Note: the PDK is modified. The flow below ran on IHP SG13G2 with a modified .lib file, in which the cells' delays, pin capacitances and power were randomly rescaled. The results are therefore not those of the original IHP SG13G2. The other PDK files (.lef, .gds, wire RC) are unchanged.

<file path="src/rtl/su_adder_pkg.sv">
// ----------------------------------------------------------------------------
// su_adder_pkg
// Shared definitions for the su_adder scheduler slice.
//   - mode_e     : su_adder datapath mode encodings
//   - state_e    : scheduler FSM states
//   - DEF_*      : default widths / limits used as module parameter defaults
//   - cfg_is_legal() : legality rule for an offered configuration word
// ----------------------------------------------------------------------------
package su_adder_pkg;

    localparam int DEF_TILE_BITWIDTH  = 10;
    localparam int DEF_NUM_BITWIDTH   = 5;
    localparam int DEF_TIMEOUT_CYCLES = 1024;

    typedef enum logic [1:0] {
        MODE_REL_MEM = 2'd0,  // rel_mem_accumulator
        MODE_V1      = 2'd1,  // su_adder_v1
        MODE_AMBI    = 2'd2,  // su_adder_for_ambi_irrel
        MODE_ILLEGAL = 2'd3
    } mode_e;

    typedef enum logic [2:0] {
        ST_IDLE      = 3'd0,
        ST_ARMED     = 3'd1,
        ST_PULSE     = 3'd2,
        ST_WAIT_ADD  = 3'd3,
        ST_CONV_DONE = 3'd4,
        ST_DRAIN     = 3'd5
    } state_e;

    // A word is usable only with a real mode and at least one tile.
    function automatic logic cfg_is_legal(input logic [1:0] mode, input logic tile_is_zero);
        return (mode != MODE_ILLEGAL) && !tile_is_zero;
    endfunction

endpackage

</file>
<file path="src/rtl/su_adder_cfg_reg.sv">
// ----------------------------------------------------------------------------
// su_adder_cfg_reg
// Per-layer configuration register for the su_adder scheduler.
// Consumes one word per cfg_valid & cfg_ready handshake. Legal words are
// latched; illegal words (mode 3 or zero tiles) are consumed but dropped and
// set the sticky cfg_err flag, which only reset clears.
//
// Ports:
//   clk, reset        : clock, synchronous active-high reset
//   i_cfg_valid       : offered word valid
//   i_cfg_ready       : scheduler can accept a word (IDLE)
//   i_cfg_mode        : offered mode
//   i_cfg_irrel_num   : offered irrelevant-loop count
//   i_cfg_rel_num     : offered relevant-loop count
//   i_cfg_tile_num    : offered tiles per conv
//   o_cfg_fire        : handshake happening this cycle
//   o_mode            : latched mode
//   o_irrel_num       : latched irrelevant-loop count
//   o_rel_num         : latched relevant-loop count
//   o_tile_num        : latched tiles per conv
//   o_cfg_err         : sticky illegal-word flag
// ----------------------------------------------------------------------------
module su_adder_cfg_reg
    import su_adder_pkg::*;
#(
    parameter int TILE_BITWIDTH = DEF_TILE_BITWIDTH,
    parameter int NUM_BITWIDTH  = DEF_NUM_BITWIDTH
) (
    input  logic                     clk,
    input  logic                     reset,
    input  logic                     i_cfg_valid,
    input  logic                     i_cfg_ready,
    input  logic [1:0]               i_cfg_mode,
    input  logic [NUM_BITWIDTH-1:0]  i_cfg_irrel_num,
    input  logic [NUM_BITWIDTH-1:0]  i_cfg_rel_num,
    input  logic [TILE_BITWIDTH-1:0] i_cfg_tile_num,
    output logic                     o_cfg_fire,
    output logic [1:0]               o_mode,
    output logic [NUM_BITWIDTH-1:0]  o_irrel_num,
    output logic [NUM_BITWIDTH-1:0]  o_rel_num,
    output logic [TILE_BITWIDTH-1:0] o_tile_num,
    output logic                     o_cfg_err
);

    logic w_fire;
    logic w_legal;

    logic [1:0]               r_mode;
    logic [NUM_BITWIDTH-1:0]  r_irrel_num;
    logic [NUM_BITWIDTH-1:0]  r_rel_num;
    logic [TILE_BITWIDTH-1:0] r_tile_num;
    logic                     r_cfg_err;

    assign w_fire  = i_cfg_valid && i_cfg_ready;
    assign w_legal = cfg_is_legal(i_cfg_mode, i_cfg_tile_num == '0);

    // NOTE: sequential state uses non-blocking (<=) so every register samples
    // pre-edge values; blocking here would create order-dependent simulation.
    always_ff @(posedge clk) begin
        if (reset) begin
            r_mode      <= MODE_REL_MEM;
            r_irrel_num <= '0;
            r_rel_num   <= '0;
            // One tile keeps the FSM terminating if start arrives before any
            // legal word was ever latched.
            r_tile_num  <= TILE_BITWIDTH'(1);
            r_cfg_err   <= 1'b0;
        end else if (w_fire) begin
            if (w_legal) begin
                r_mode      <= i_cfg_mode;
                r_irrel_num <= i_cfg_irrel_num;
                r_rel_num   <= i_cfg_rel_num;
                r_tile_num  <= i_cfg_tile_num;
            end else begin
                r_cfg_err   <= 1'b1;
            end
        end
    end

    assign o_cfg_fire  = w_fire;
    assign o_mode      = r_mode;
    assign o_irrel_num = r_irrel_num;
    assign o_rel_num   = r_rel_num;
    assign o_tile_num  = r_tile_num;
    assign o_cfg_err   = r_cfg_err;

endmodule

</file>
<file path="src/rtl/su_adder_sched.sv">
// ----------------------------------------------------------------------------
// su_adder_sched
// Sequencer for the spatial-unrolling adder between the PE array and
// psum_gbf. Owns per-layer configuration (via su_adder_cfg_reg), turns PE
// "psum ready" events into one-cycle pe_psum_finish pulses, holds the PE
// array while the adder works, and pulses conv_finish after the last tile.
//
// Optional build macro: SU_ADDER_SCHED_TIMEOUT_EN
//   Adds parameter TIMEOUT_CYCLES and output timeout_err. A watchdog runs in
//   WAIT_ADD/DRAIN; expiry sets sticky timeout_err and returns to IDLE
//   without conv_finish. Undefined: waits for su_add_finish indefinitely.
//
// Ports:
//   clk, reset      : clock, synchronous active-high reset
//   cfg_valid/ready : config handshake (ready only in IDLE)
//   cfg_mode, cfg_irrel_num, cfg_rel_num, cfg_tile_num : config word
//   start           : begin a conv with the latched config
//   pe_psum_ready   : PE array has a finished psum set
//   pe_hold         : stall PE array
//   pe_psum_finish  : one-cycle pulse to su_adder
//   su_add_finish   : adder done with current set
//   conv_finish     : one-cycle pulse after the last tile
//   mode, irrel_num, rel_num : latched config to su_adder
//   busy            : FSM not in IDLE
//   tile_cnt        : tiles completed in current conv
//   cfg_err         : sticky illegal-config flag
//   timeout_err     : sticky watchdog flag (macro builds only)
// ----------------------------------------------------------------------------
module su_adder_sched
    import su_adder_pkg::*;
#(
    parameter int TILE_BITWIDTH  = DEF_TILE_BITWIDTH,
    parameter int NUM_BITWIDTH   = DEF_NUM_BITWIDTH
`ifdef SU_ADDER_SCHED_TIMEOUT_EN
    , parameter int TIMEOUT_CYCLES = DEF_TIMEOUT_CYCLES
`endif
) (
    input  logic                     clk,
    input  logic                     reset,
    input  logic                     cfg_valid,
    output logic                     cfg_ready,
    input  logic [1:0]               cfg_mode,
    input  logic [NUM_BITWIDTH-1:0]  cfg_irrel_num,
    input  logic [NUM_BITWIDTH-1:0]  cfg_rel_num,
    input  logic [TILE_BITWIDTH-1:0] cfg_tile_num,
    input  logic                     start,
    input  logic                     pe_psum_ready,
    output logic                     pe_hold,
    output logic                     pe_psum_finish,
    input  logic                     su_add_finish,
    output logic                     conv_finish,
    output logic [1:0]               mode,
    output logic [NUM_BITWIDTH-1:0]  irrel_num,
    output logic [NUM_BITWIDTH-1:0]  rel_num,
    output logic                     busy,
    output logic [TILE_BITWIDTH-1:0] tile_cnt,
    output logic                     cfg_err
`ifdef SU_ADDER_SCHED_TIMEOUT_EN
    , output logic                   timeout_err
`endif
);

    logic                     w_cfg_fire;
    logic                     w_start_req;
    logic [TILE_BITWIDTH-1:0] w_tile_num;
    logic [TILE_BITWIDTH-1:0] w_tile_next;

    state_e                   r_state;
    logic [TILE_BITWIDTH-1:0] r_tile_cnt;
    logic                     r_pe_hold;
    logic                     r_psum_finish;
    logic                     r_conv_finish;
    logic                     r_start_pend;

`ifdef SU_ADDER_SCHED_TIMEOUT_EN
    localparam int TO_W = $clog2(TIMEOUT_CYCLES + 1);
    logic [TO_W-1:0] r_to_cnt;
    logic            r_timeout_err;
    logic            w_to_expired;
    assign w_to_expired = (r_to_cnt == TO_W'(TIMEOUT_CYCLES - 1));
    assign timeout_err  = r_timeout_err;
`endif

    su_adder_cfg_reg #(
        .TILE_BITWIDTH (TILE_BITWIDTH),
        .NUM_BITWIDTH  (NUM_BITWIDTH)
    ) u_cfg_reg (
        .clk             (clk),
        .reset           (reset),
        .i_cfg_valid     (cfg_valid),
        .i_cfg_ready     (cfg_ready),
        .i_cfg_mode      (cfg_mode),
        .i_cfg_irrel_num (cfg_irrel_num),
        .i_cfg_rel_num   (cfg_rel_num),
        .i_cfg_tile_num  (cfg_tile_num),
        .o_cfg_fire      (w_cfg_fire),
        .o_mode          (mode),
        .o_irrel_num     (irrel_num),
        .o_rel_num       (rel_num),
        .o_tile_num      (w_tile_num),
        .o_cfg_err       (cfg_err)
    );

    // Config only moves in IDLE, so mode/irrel/rel are frozen while busy.
    assign cfg_ready   = (r_state == ST_IDLE);
    assign busy        = (r_state != ST_IDLE);
    assign w_start_req = start || r_start_pend;
    assign w_tile_next = r_tile_cnt + TILE_BITWIDTH'(1);

    always_ff @(posedge clk) begin
        if (reset) begin
            r_state       <= ST_IDLE;
            r_tile_cnt    <= '0;
            r_pe_hold     <= 1'b0;
            r_psum_finish <= 1'b0;
            r_conv_finish <= 1'b0;
            r_start_pend  <= 1'b0;
`ifdef SU_ADDER_SCHED_TIMEOUT_EN
            r_to_cnt      <= '0;
            r_timeout_err <= 1'b0;
`endif
        end else begin
            // Pulse outputs are high only for the cycle after they are set.
            r_psum_finish <= 1'b0;
            r_conv_finish <= 1'b0;

            case (r_state)
                ST_IDLE: begin
                    // A config word arriving with start is latched first;
                    // start is remembered and honoured on the next cycle.
                    if (w_start_req && w_cfg_fire) begin
                        r_start_pend <= 1'b1;
                    end else if (w_start_req) begin
                        r_start_pend <= 1'b0;
                        r_tile_cnt   <= '0;
                        r_state      <= ST_ARMED;
                    end
                end

                ST_ARMED: begin
                    if (pe_psum_ready) begin
                        r_psum_finish <= 1'b1;
                        r_pe_hold     <= 1'b1;
                        r_state       <= ST_PULSE;
                    end
                end

                ST_PULSE: begin
                    r_state <= ST_WAIT_ADD;
`ifdef SU_ADDER_SCHED_TIMEOUT_EN
                    r_to_cnt <= '0;
`endif
                end

                ST_WAIT_ADD: begin
                    if (su_add_finish) begin
                        r_tile_cnt <= w_tile_next;
                        if (w_tile_next == w_tile_num) begin
                            r_conv_finish <= 1'b1;
                            r_state       <= ST_CONV_DONE;
                        end else begin
                            r_pe_hold <= 1'b0;
                            r_state   <= ST_ARMED;
                        end
`ifdef SU_ADDER_SCHED_TIMEOUT_EN
                    end else if (w_to_expired) begin
                        r_timeout_err <= 1'b1;
                        r_pe_hold     <= 1'b0;
                        r_state       <= ST_IDLE;
                    end else begin
                        r_to_cnt <= r_to_cnt + TO_W'(1);
`endif
                    end
                end

                ST_CONV_DONE: begin
                    r_state <= ST_DRAIN;
`ifdef SU_ADDER_SCHED_TIMEOUT_EN
                    r_to_cnt <= '0;
`endif
                end

                ST_DRAIN: begin
                    // Final writeback of the last tile still in the adder.
                    if (su_add_finish) begin
                        r_pe_hold <= 1'b0;
                        r_state   <= ST_IDLE;
`ifdef SU_ADDER_SCHED_TIMEOUT_EN
                    end else if (w_to_expired) begin
                        r_timeout_err <= 1'b1;
                        r_pe_hold     <= 1'b0;
                        r_state       <= ST_IDLE;
                    end else begin
                        r_to_cnt <= r_to_cnt + TO_W'(1);
`endif
                    end
                end

                default: begin
                    r_pe_hold <= 1'b0;
                    r_state   <= ST_IDLE;
                end
            endcase
        end
    end

    assign pe_hold        = r_pe_hold;
    assign pe_psum_finish = r_psum_finish;
    assign conv_finish    = r_conv_finish;
    assign tile_cnt       = r_tile_cnt;

endmodule

</file>
<file path="config.mk">
export PLATFORM = ihp-sg13g2
export DESIGN_NAME = su_adder_sched
export DESIGN_NICKNAME = d
export VERILOG_FILES = /design/src/rtl/su_adder_pkg.sv /design/src/rtl/su_adder_cfg_reg.sv /design/src/rtl/su_adder_sched.sv
export SDC_FILE = /design/constraint.sdc
export NUM_CORES = 1
export LEC_CHECK = 0
export BUFFER_PORTS_ARGS = -buffer_cell sg13g2_buf_4
export CAP_MARGIN = 25
export CORE_MARGIN = 24
export CORE_UTILIZATION = 46
export DETAILED_ROUTE_END_ITERATION = 7
export HOLD_SLACK_MARGIN = 0.12
export LIB_FILES = /design/modified/sg13g2_stdcell_typ_1p20V_25C.lib
export PLACE_DENSITY = 0.66
export SLEW_MARGIN = 30
export SYNTH_ARGS = -nofsm -noshare
export SYNTH_HDL_FRONTEND = slang
export SYNTH_SLANG_ARGS = --single-unit
</file>
<file path="constraint.sdc">
create_clock -name clk -period 1.7 [get_ports clk]
set_input_delay 0.085 -clock clk [delete_from_list [all_inputs] [get_ports clk]]
set_output_delay 0.085 -clock clk [all_outputs]
set_load 0.03 [all_outputs]
</file>
<file path="ihp-sg13g2_excerpts/config.mk">
# Excerpt of ihp-sg13g2/config.mk
# The design's config.mk overrides what is set with ?=.
export DONT_USE_CELLS += \
sg13g2_lgcp_1 \
sg13g2_sighold \
sg13g2_slgcp_1 \
sg13g2_dfrbp_2
export CORE_MARGIN ?= 17.5
export PLACE_DENSITY ?= 0.65
export MIN_ROUTING_LAYER    ?= Metal2
export MAX_ROUTING_LAYER    ?= Metal5
</file>
<file path="ihp-sg13g2_excerpts/tech.lef">
# Excerpt of ihp-sg13g2/lef/sg13g2_tech.lef
LAYER Metal1
  TYPE ROUTING ;
  DIRECTION HORIZONTAL ;
  PITCH 0.42 ;
  WIDTH 0.16 ;
END Metal1
LAYER Metal2
  TYPE ROUTING ;
  DIRECTION VERTICAL ;
  PITCH 0.48 ;
  WIDTH 0.20 ;
END Metal2
LAYER Metal3
  TYPE ROUTING ;
  DIRECTION HORIZONTAL ;
  PITCH 0.42 ;
  WIDTH 0.20 ;
END Metal3
LAYER Metal4
  TYPE ROUTING ;
  DIRECTION VERTICAL ;
  PITCH 0.48 ;
  WIDTH 0.20 ;
END Metal4
LAYER Metal5
  TYPE ROUTING ;
  DIRECTION HORIZONTAL ;
  PITCH 0.42 ;
  WIDTH 0.20 ;
END Metal5
# Excerpt of ihp-sg13g2/lef/sg13g2_stdcell.lef
SITE CoreSite
  CLASS CORE ;
  SIZE 0.48 BY 3.78 ;
END CoreSite
</file>
<file path="ihp-sg13g2_excerpts/setRC.tcl">
# Excerpt of ihp-sg13g2/setRC.tcl
# Resistance in kohm and capacitance in pF, per um of wire. Final timing uses extracted values instead.
set_layer_rc -layer Metal2 -resistance 2.53519E-03 -capacitance 1.69121E-04
set_layer_rc -layer Metal3 -resistance 1.54329E-03 -capacitance 1.82832E-04
set_layer_rc -layer Metal4 -resistance 6.31424E-04 -capacitance 1.66454E-04
set_layer_rc -layer Metal5 -resistance 6.84051E-04 -capacitance 8.57431E-05
set_wire_rc -signal -resistance 2.07259E-03 -capacitance 1.73072E-04
set_wire_rc -clock -resistance 2.48603E-03 -capacitance 1.44812E-04
</file>
<file path="ihp-sg13g2_excerpts/modified/cells.lib">
/* modified .lib (not the original values) */
/* Excerpt of the modified library that the flow read. Cells: for some kinds of gate, the type with
   the most total area after synthesis. Some cells of the worst setup path after layout are
   included. Delay tables are given for some arcs of that path, cut to the rows and columns near its
   slews and loads. Further tables are examples, with their first few index points only. Everything
   else is left out. */
/* /design/modified/sg13g2_stdcell_typ_1p20V_25C.lib (modified) */
library (sg13g2_stdcell_typ_1p20V_25C) {
  delay_model : table_lookup;
  capacitive_load_unit (1,pf);
  leakage_power_unit : "1pW";
  time_unit : "1ns";
  voltage_unit : "1V";
  input_threshold_pct_fall : 50;
  input_threshold_pct_rise : 50;
  nom_voltage : 1.2;
  output_threshold_pct_fall : 50;
  output_threshold_pct_rise : 50;
  slew_lower_threshold_pct_fall : 20;
  slew_lower_threshold_pct_rise : 20;
  slew_upper_threshold_pct_fall : 80;
  slew_upper_threshold_pct_rise : 80;
  power_lut_template (POWER_7x7ds1) {
    variable_1 : input_transition_time;
    variable_2 : total_output_net_capacitance;
  }
  lu_table_template (TIMING_DELAY_7x7ds1) {
    variable_1 : input_net_transition;
    variable_2 : total_output_net_capacitance;
  }
  power_lut_template (passive_POWER_7x1ds1) {
    variable_1 : input_transition_time;
  }
  cell (sg13g2_a21oi_1) {
    area : 9.072;
    cell_leakage_power : 56.0937;
    pin (Y) {
      direction : "output";
      function : "!((A1*A2)+B1)";
      timing () {
        related_pin : "A2";
        timing_sense : negative_unate;
        timing_type : combinational;
        cell_rise (TIMING_DELAY_7x7ds1) {
          index_1 ("0.0186, 0.0966");
          index_2 ("0.001, 0.0234");
          values ( \
            "0.0741764, 0.251709", \
            "0.112218, 0.29651" \
          );
        }
      }
      internal_power () {
        related_pin : "B1";
        rise_power (POWER_7x7ds1) {
          index_1 ("0.0186, 0.0966");
          index_2 ("0.001, 0.0234, 0.039");
          values ( \
            "0.00429932, 0.00515713, 0.00507799", \
            "0.00418536, 0.00468002, 0.0047721" \
          );
        }
      }
    }
    pin (A1) {
      direction : "input";
      capacitance : 0.00250155;
    }
    pin (A2) {
      direction : "input";
      capacitance : 0.00253108;
    }
    pin (B1) {
      direction : "input";
      capacitance : 0.00238898;
    }
  }
  cell (sg13g2_and3_2) {
    area : 12.7008;
    cell_leakage_power : 121.082;
    pin (X) {
      direction : "output";
      function : "(A*B*C)";
      timing () {
        related_pin : "A";
        timing_sense : positive_unate;
        timing_type : combinational;
        cell_rise (TIMING_DELAY_7x7ds1) {
          index_1 ("0.0186, 0.0966, 0.174");
          index_2 ("0.001, 0.0468, 0.078");
          values ( \
            "0.087406, 0.156498, 0.192201", \
            "0.114415, 0.184028, 0.219472", \
            "0.135836, 0.206668, 0.242217" \
          );
        }
      }
    }
    pin (A) {
      direction : "input";
      capacitance : 0.00265664;
    }
    pin (B) {
      direction : "input";
      capacitance : 0.00262492;
    }
    pin (C) {
      direction : "input";
      capacitance : 0.00262895;
    }
  }
  cell (sg13g2_buf_4) {
    area : 14.5152;
    pin (X) {
      direction : "output";
      function : "A";
      timing () {
        related_pin : "A";
        timing_sense : positive_unate;
        timing_type : combinational;
        cell_fall (TIMING_DELAY_7x7ds1) {
          index_1 ("0.0186, 0.0966");
          index_2 ("0.001, 0.0936");
          values ( \
            "0.086798, 0.176038", \
            "0.138785, 0.229426" \
          );
        }
      }
    }
    pin (A) {
      direction : "input";
      capacitance : 0.00444258;
    }
  }
  cell (sg13g2_buf_8) {
    area : 23.5872;
    cell_leakage_power : 533.371;
    pin (X) {
      direction : "output";
      function : "A";
    }
    pin (A) {
      direction : "input";
      capacitance : 0.0102789;
    }
  }
  cell (sg13g2_dfrbpq_1) {
    area : 48.9888;
    cell_leakage_power : 280.784;
    pin (Q) {
      direction : "output";
      function : "IQ";
      timing () {
        related_pin : "CLK";
        timing_sense : non_unate;
        timing_type : rising_edge;
        cell_rise (TIMING_DELAY_7x7ds1) {
          index_1 ("0.0186, 0.0966");
          index_2 ("0.001, 0.0234, 0.039");
          values ( \
            "0.154749, 0.21934, 0.262223", \
            "0.191944, 0.257105, 0.300103" \
          );
        }
      }
    }
    pin (CLK) {
      direction : "input";
      capacitance : 0.00240962;
      internal_power () {
        rise_power (passive_POWER_7x1ds1) {
          index_1 ("0.0186, 0.0966, 0.174");
          values ( \
            "0.01889, 0.0182295, 0.0182746" \
          );
        }
      }
    }
    pin (D) {
      direction : "input";
      capacitance : 0.00123507;
    }
    pin (RESET_B) {
      direction : "input";
      capacitance : 0.00442539;
    }
    ff (IQ,IQN) {
      clear : "RESET_B'";
      clocked_on : "CLK";
      next_state : "D";
    }
  }
  cell (sg13g2_inv_1) {
    area : 5.4432;
    cell_leakage_power : 34.6518;
    pin (Y) {
      direction : "output";
      function : "!(A)";
      timing () {
        related_pin : "A";
        timing_sense : negative_unate;
        timing_type : combinational;
        cell_rise (TIMING_DELAY_7x7ds1) {
          index_1 ("0.0186, 0.0966");
          index_2 ("0.001, 0.0234");
          values ( \
            "0.0187139, 0.0772562", \
            "0.0362484, 0.115915" \
          );
        }
      }
    }
    pin (A) {
      direction : "input";
      capacitance : 0.00324022;
    }
  }
  cell (sg13g2_mux2_1) {
    area : 18.144;
    cell_leakage_power : 115.779;
    pin (X) {
      direction : "output";
      function : "(!S*A0)+(S*A1)";
      timing () {
        related_pin : "A0";
        timing_sense : positive_unate;
        timing_type : combinational;
        cell_rise (TIMING_DELAY_7x7ds1) {
          index_1 ("0.0186, 0.0966");
          index_2 ("0.001, 0.0234");
          values ( \
            "0.0598771, 0.1134", \
            "0.0867929, 0.140568" \
          );
        }
      }
    }
    pin (A0) {
      direction : "input";
      capacitance : 0.00241908;
    }
    pin (A1) {
      direction : "input";
      capacitance : 0.00250961;
    }
    pin (S) {
      direction : "input";
      capacitance : 0.00439377;
    }
  }
  cell (sg13g2_nand2_1) {
    area : 7.2576;
    cell_leakage_power : 65.8089;
    pin (Y) {
      direction : "output";
      function : "!(A*B)";
      timing () {
        related_pin : "B";
        timing_sense : negative_unate;
        timing_type : combinational;
        cell_fall (TIMING_DELAY_7x7ds1) {
          index_1 ("0.0966, 0.174");
          index_2 ("0.001, 0.0234");
          values ( \
            "0.0716333, 0.198072", \
            "0.0887654, 0.235631" \
          );
        }
      }
      internal_power () {
        related_pin : "B";
        rise_power (POWER_7x7ds1) {
          index_1 ("0.0186, 0.0966");
          index_2 ("0.001, 0.0234, 0.039");
          values ( \
            "0.00230178, 0.00247588, 0.00244675", \
            "0.00212177, 0.00231524, 0.00232138" \
          );
        }
      }
    }
    pin (A) {
      direction : "input";
      capacitance : 0.00230874;
    }
    pin (B) {
      direction : "input";
      capacitance : 0.0023825;
    }
  }
  cell (sg13g2_nor2_1) {
    area : 7.2576;
    cell_leakage_power : 38.1448;
    pin (Y) {
      direction : "output";
      function : "!(A+B)";
    }
    pin (A) {
      direction : "input";
      capacitance : 0.00337515;
    }
    pin (B) {
      direction : "input";
      capacitance : 0.00324016;
    }
  }
  cell (sg13g2_nor4_2) {
    area : 21.7728;
    pin (Y) {
      direction : "output";
      function : "!(A+B+C+D)";
      timing () {
        related_pin : "A";
        timing_sense : negative_unate;
        timing_type : combinational;
        cell_rise (TIMING_DELAY_7x7ds1) {
          index_1 ("0.0186, 0.0966");
          index_2 ("0.001, 0.0468");
          values ( \
            "0.140117, 0.486504", \
            "0.172192, 0.519271" \
          );
        }
      }
    }
    pin (A) {
      direction : "input";
      capacitance : 0.00639236;
    }
    pin (B) {
      direction : "input";
      capacitance : 0.00634605;
    }
    pin (C) {
      direction : "input";
      capacitance : 0.00629599;
    }
    pin (D) {
      direction : "input";
      capacitance : 0.00614271;
    }
  }
  cell (sg13g2_o21ai_1) {
    area : 9.072;
    cell_leakage_power : 106.378;
    pin (Y) {
      direction : "output";
      function : "!((A1+A2)*B1)";
      timing () {
        related_pin : "A1";
        timing_sense : negative_unate;
        timing_type : combinational;
        cell_rise (TIMING_DELAY_7x7ds1) {
          index_1 ("0.0186, 0.0966, 0.174");
          index_2 ("0.001, 0.0234");
          values ( \
            "0.0661731, 0.221391", \
            "0.0943948, 0.253472", \
            "0.112745, 0.280927" \
          );
        }
      }
    }
    pin (A1) {
      direction : "input";
      capacitance : 0.00377614;
    }
    pin (A2) {
      direction : "input";
      capacitance : 0.00374147;
    }
    pin (B1) {
      direction : "input";
      capacitance : 0.00359479;
    }
  }
  cell (sg13g2_or2_1) {
    area : 9.072;
    cell_leakage_power : 50.5538;
    pin (X) {
      direction : "output";
      function : "(A+B)";
      timing () {
        related_pin : "B";
        timing_sense : positive_unate;
        timing_type : combinational;
        cell_rise (TIMING_DELAY_7x7ds1) {
          index_1 ("0.0186, 0.0966, 0.174");
          index_2 ("0.001, 0.0234, 0.039");
          values ( \
            "0.0438402, 0.0989654, 0.135358", \
            "0.0725463, 0.128257, 0.164774", \
            "0.0905461, 0.146965, 0.183345" \
          );
        }
      }
    }
    pin (A) {
      direction : "input";
      capacitance : 0.001975;
    }
    pin (B) {
      direction : "input";
      capacitance : 0.0018377;
    }
  }
  cell (sg13g2_tiehi) {
    area : 7.2576;
    cell_leakage_power : 44.7109;
    pin (L_HI) {
      direction : "output";
      function : "1";
    }
  }
  cell (sg13g2_xnor2_1) {
    area : 14.5152;
    cell_leakage_power : 167.5;
    pin (Y) {
      direction : "output";
      function : "!(A^B)";
      timing () {
        related_pin : "A";
        timing_sense : non_unate;
        timing_type : combinational;
        cell_rise (TIMING_DELAY_7x7ds1) {
          index_1 ("0.0186, 0.0966");
          index_2 ("0.001, 0.0234");
          values ( \
            "0.0669072, 0.22929", \
            "0.100783, 0.268857" \
          );
        }
      }
    }
    pin (A) {
      direction : "input";
      capacitance : 0.00466609;
    }
    pin (B) {
      direction : "input";
      capacitance : 0.0042233;
    }
  }
}
</file>
Results with the modified .lib:
* Use of the excerpt's cells after synthesis *
instances and area
  library cell                   count  area (um^2)
  dfrbpq_1                       40     1959.6
  nand2_1                        56     406.4
  a21oi_1                        35     317.5
  nor2_1                         19     137.9
  o21ai_1                        14     127.0
  xnor2_1                        8      116.1
  buf_8                          3      70.8
  inv_1                          8      43.5
  or2_1                          3      27.2
  and3_2                         2      25.4
  nor4_2                         1      21.8
  mux2_1                         1      18.1
  tiehi                          1      7.3
  types not in the excerpt (23)  64     685.7
  total                          255    3964.3

* Cell delays on the worst setup path of the routed design *
Loads are pin plus wire capacitance. Wire resistance can move a delay away from a plain table lookup.

start of the path
  kind = input to register
  arrival at the input port = 0.0850 ns

arc by arc
  library cell   timing arc  edges         wire delay to the input (ns)  input slew (ns)  fanout  load (pF)  cell delay (ns)  output arrival (ns)
  dlygate4sd3_1  A to X      fall to fall  0.0000                        0.0001           1       0.0053     0.5054           0.5904
  buf_4          A to X      fall to fall  0.0000                        0.0599           2       0.0140     0.1270           0.7174
  nor4_2         A to Y      fall to rise  0.0001                        0.0370           1       0.0077     0.1985           0.9160
  nand3_1        B to Y      rise to fall  0.0001                        0.1573           1       0.0027     0.1251           1.0412
  nand2_1        A to Y      fall to rise  0.0000                        0.0770           3       0.0176     0.1172           1.1585
  or2_1          B to X      rise to rise  0.0002                        0.1060           8       0.0373     0.1627           1.3214
  buf_2          A to X      rise to rise  0.0004                        0.1317           8       0.0316     0.2118           1.5337
  nand2_1        B to Y      rise to fall  0.0004                        0.1051           1       0.0030     0.0852           1.6192
  a21oi_1        A2 to Y     fall to rise  0.0000                        0.0465           1       0.0034     0.1069           1.7261

end of the path
  arrival time = 1.7262 ns
  required time = 1.9054 ns
  path slack = 0.1793 ns

Results with the modified .lib:
==> run metrics <==
cell count after synthesis=255; fin util=69.6%; grt ovf=0; RSZ-0062 raised after global routing=false; initial antenna violation count=0; via count=2,044; WP data arrival=1730 ps; pin count of the biggest net entering global routing=9; Worst Skew=4.14 ps; Final Slew Violations=0; worst path cell trace=dlygate4sd3_1 > buf_4 > nor4_2 > nand3_1 > nand2_1 > or2_1 > buf_2 > nand2_1 > a21oi_1; Hold WS=132 ps; chip height=141 um; Max-cap violations=0; VDD IR max=3540 uV; first-pass GRT wire length=13,600 um; main flop type after synthesis=dfrbpq_1; vias in the first global route=2,266; clock buffer depth=2; cts bufs inserted=9; Synth area leaders=dfrbpq_1, nand2_1, a21oi_1, nor2_1, o21ai_1; CTS tree=built; share of the synthesized area in the top cell type=49.4%; register bit total from synthesis=40; H-tree levels=3; Worst Max-Slew Pin Slew=254 ps; router iterations before antenna repair=4; slowest stage delay, CP=510 ps; FILL cells=393; crit-path most repeated cell=nand2_1; Distinct cells, synth=36; port buffer count=55; DRT antenna net count=0; clock slew at reported path FFs=60 ps; worst-path fanout max=8; CP Buf/Inv Count=3; Critical Path Sink=u_cfg_reg.o_tile_num[8]; Residual DRC=0; pins over their fanout limit=0; Crit path required time=1910 ps; number of core rows=23; Psw=0.413 mW; pre-CTS setup slack=145 ps; crit start category=primary input; Seq/Total Area, Yosys=49.4%; launch point of the worst path=cfg_tile_num[6]; Max transition margin=89.9%; synthesized area=3960 um2; RR Endpoint=u_cfg_reg.o_irrel_num[2]; Flop pwr share=74.1%; leakage=141 nW; Final WS setup=179 ps; hpwl dp=6340 um; iteration-0 DRC count of the detailed router=157; setup violators final=0; fraction of the mapped netlist area in compound gates=15.7%; largest family of logic cells by synthesized area=simple AND/OR/NAND/NOR gates; tap cell count=0; ANT cells=0; status=completed; nets=418; CP max stage cell=dlygate4sd3_1; die area=19,800 um2; Total GRT Usage=6.07%; Avg Inst Size Synth=15.5 um2; final worst path period need=1520 ps; Critical R2R Launch=r_state[2]; switch share=13.2%; core area=8050 um2; cell accounting for the most synthesized area=dfrbpq_1; period utilization=89.5%; root buf cell=buf_4; CP endpoint kind=register; Comb pwr share=12.8%; layout cell share with drive strength beyond 1=20.6%; simple-gate share of the synthesized area=25.3%; Critical Path Stages=9; clock sinks=40; Ys Warns=1; Crit path max-delay family=buffers and inverters; XOR/XNOR Fraction of Synth Area=3.66%; most common cell in the netlist=nand2_1; HP Class=primary input to register; Pint=2.72 mW; I/O pin cnt=56; mux cell area share after synthesis=0.458%; Clk pwr share=13.1%; setup TNS=0 ps; Vias per Instance=5.27; routability-driven placement congestion ratio=0.534; die width=141 um; DRT Wirelength=8210 um; Register-to-Register Path Depth=8; Synth-to-Final Area Change=41.4%; Pwr Density=559 nW/um2; commonest cells in the netlist=nand2_1, dfrbpq_1, a21oi_1, nor2_1, o21ai_1; Crit Path Class=primary input to register; FMAX=658 MHz; setup slack, reg-to-reg=180 ps; Initial Util=49.2%; per-cell routed wire length=21.2 um; Final Hold Violating Endpoints=0; Clock Latency Late Sink=340 ps; total power=3.13 mW
-- how the worst min path moves through the flow --
| stage | start | to | slack (ps) | cells past startpoint |
|---|---|---|---|---|
| 4_1_cts | cfg_valid | u_cfg_reg.o_cfg_err | 130 | 4 |
| 5_1_grt | cfg_valid | u_cfg_reg.o_cfg_err | 130 | 4 |
| 2_1_floorplan | pe_psum_ready | pe_psum_finish | 200 | 2 |
| 3_5_place_dp | reset | u_cfg_reg.o_cfg_err | 300 | 2 |
| 3_3_place_gp | u_cfg_reg.o_cfg_err | u_cfg_reg.o_cfg_err | 300 | 2 |
| 6_report | cfg_valid | u_cfg_reg.o_cfg_err | 130 | 4 |
-- final cells by class --
type                            count  area (um2)  share of cell area (%)
Sequential cell                    40        1960                    35.0
Timing Repair Buffer               99        1380                    24.5
Tie cell                           40         290                    5.18
Multi-Input combinational cell    191        1800                    32.1
Inverter                            9        50.8                   0.906
Clock buffer                        9         131                    2.33
-- power groups by stage --
stage               Sequential, mW  Combinational, mW  Clock (mW)
floorplan                     2.38              0.192           0
global placement              2.36              0.342           0
detailed placement            2.36              0.345           0
CTS                           2.32              0.390       0.421
global route                  2.33              0.440       0.459
finish                        2.32              0.402       0.409
-- flip-flops by register name, indices dropped and copies added, names as in the netlist --
name                   count
pe_psum_finish             1
u_cfg_reg.o_cfg_err        1
u_cfg_reg.o_rel_num        5
u_cfg_reg.o_tile_num      10
conv_finish                1
tile_cnt                  10
pe_hold                    1
r_state                    3
u_cfg_reg.o_irrel_num      5
u_cfg_reg.o_mode           2
r_start_pend               1
-- worst register-to-register path: cells and delay by family, from the launching register on --
family / cells / stage delay (ps)
simple gates: 5 / 740
buf+inv: 2 / 300
flops: 1 / 250
compound gates: 1 / 90
-- layer usage --
layer   GRT usage [%]  vias to the layer above  wire length [um]  share of wire [%]
Metal3           10.1                       24              3780                 46
Metal4              0                        0                95                1.2
Metal2           14.7                      897              4340                 53
Metal5              0                        -                 0                  0
Metal1              -                     1123                 -                  -
-- layout by cell type, fill, tap and decap left out --
cell	netlist	routed
nand3_1	5	5
or2_1	3	3
nor4_2	1	2
and2_2	1	1
xnor2_1	8	8
xor2_1	2	2
tiehi	1	40
nand2_1	56	56
dfrbpq_1	40	40
or2_2	1	1
nand2_2	1	1
a22oi_1	4	4
a21o_1	6	6
buf_1	6	13
nor2b_1	3	3
or4_1	1	1
inv_1	8	8
nand3b_1	5	5
a21oi_2	1	1
a21oi_1	35	35
and4_2	1	1
nor2_1	19	19
nor2_2	2	2
buf_4	0	65
nand2b_1	3	3
nor3_1	4	4
nor4_1	2	1
and2_1	1	1
a221oi_1	3	3
buf_2	5	3
inv_2	1	1
o21ai_1	14	14
dlygate4sd3_1	0	27
and3_1	1	1
and3_2	2	2
mux2_1	1	1
nand4_1	5	5
-- repair_timing --
action	CTS	global route
setup buffers	0	1
endpoints found under the setup margin	0	21
resized for setup	0	4
hold endpoints to repair	30	0
hold buffers	27	0
-- through the flow --
step | instances | cell area, um2
final | 388 | 5600
after global routing | 388 | 5600
after CTS | 387 | 5570
after detailed placement | 351 | 5000
after global placement | 351 | 5000
after floorplan | 294 | 4250
-- kinds of logic (layout without fill, tap and decap cells) --
logic type / Yosys count / after routing
buf+inv: 23 / 117
compound gates: 63 / 63
other cells: 1 / 40
flops: 40 / 40
mux: 1 / 1
simple gates: 117 / 117
xor+xnor: 10 / 10
(Power assumes the default switching activity.)
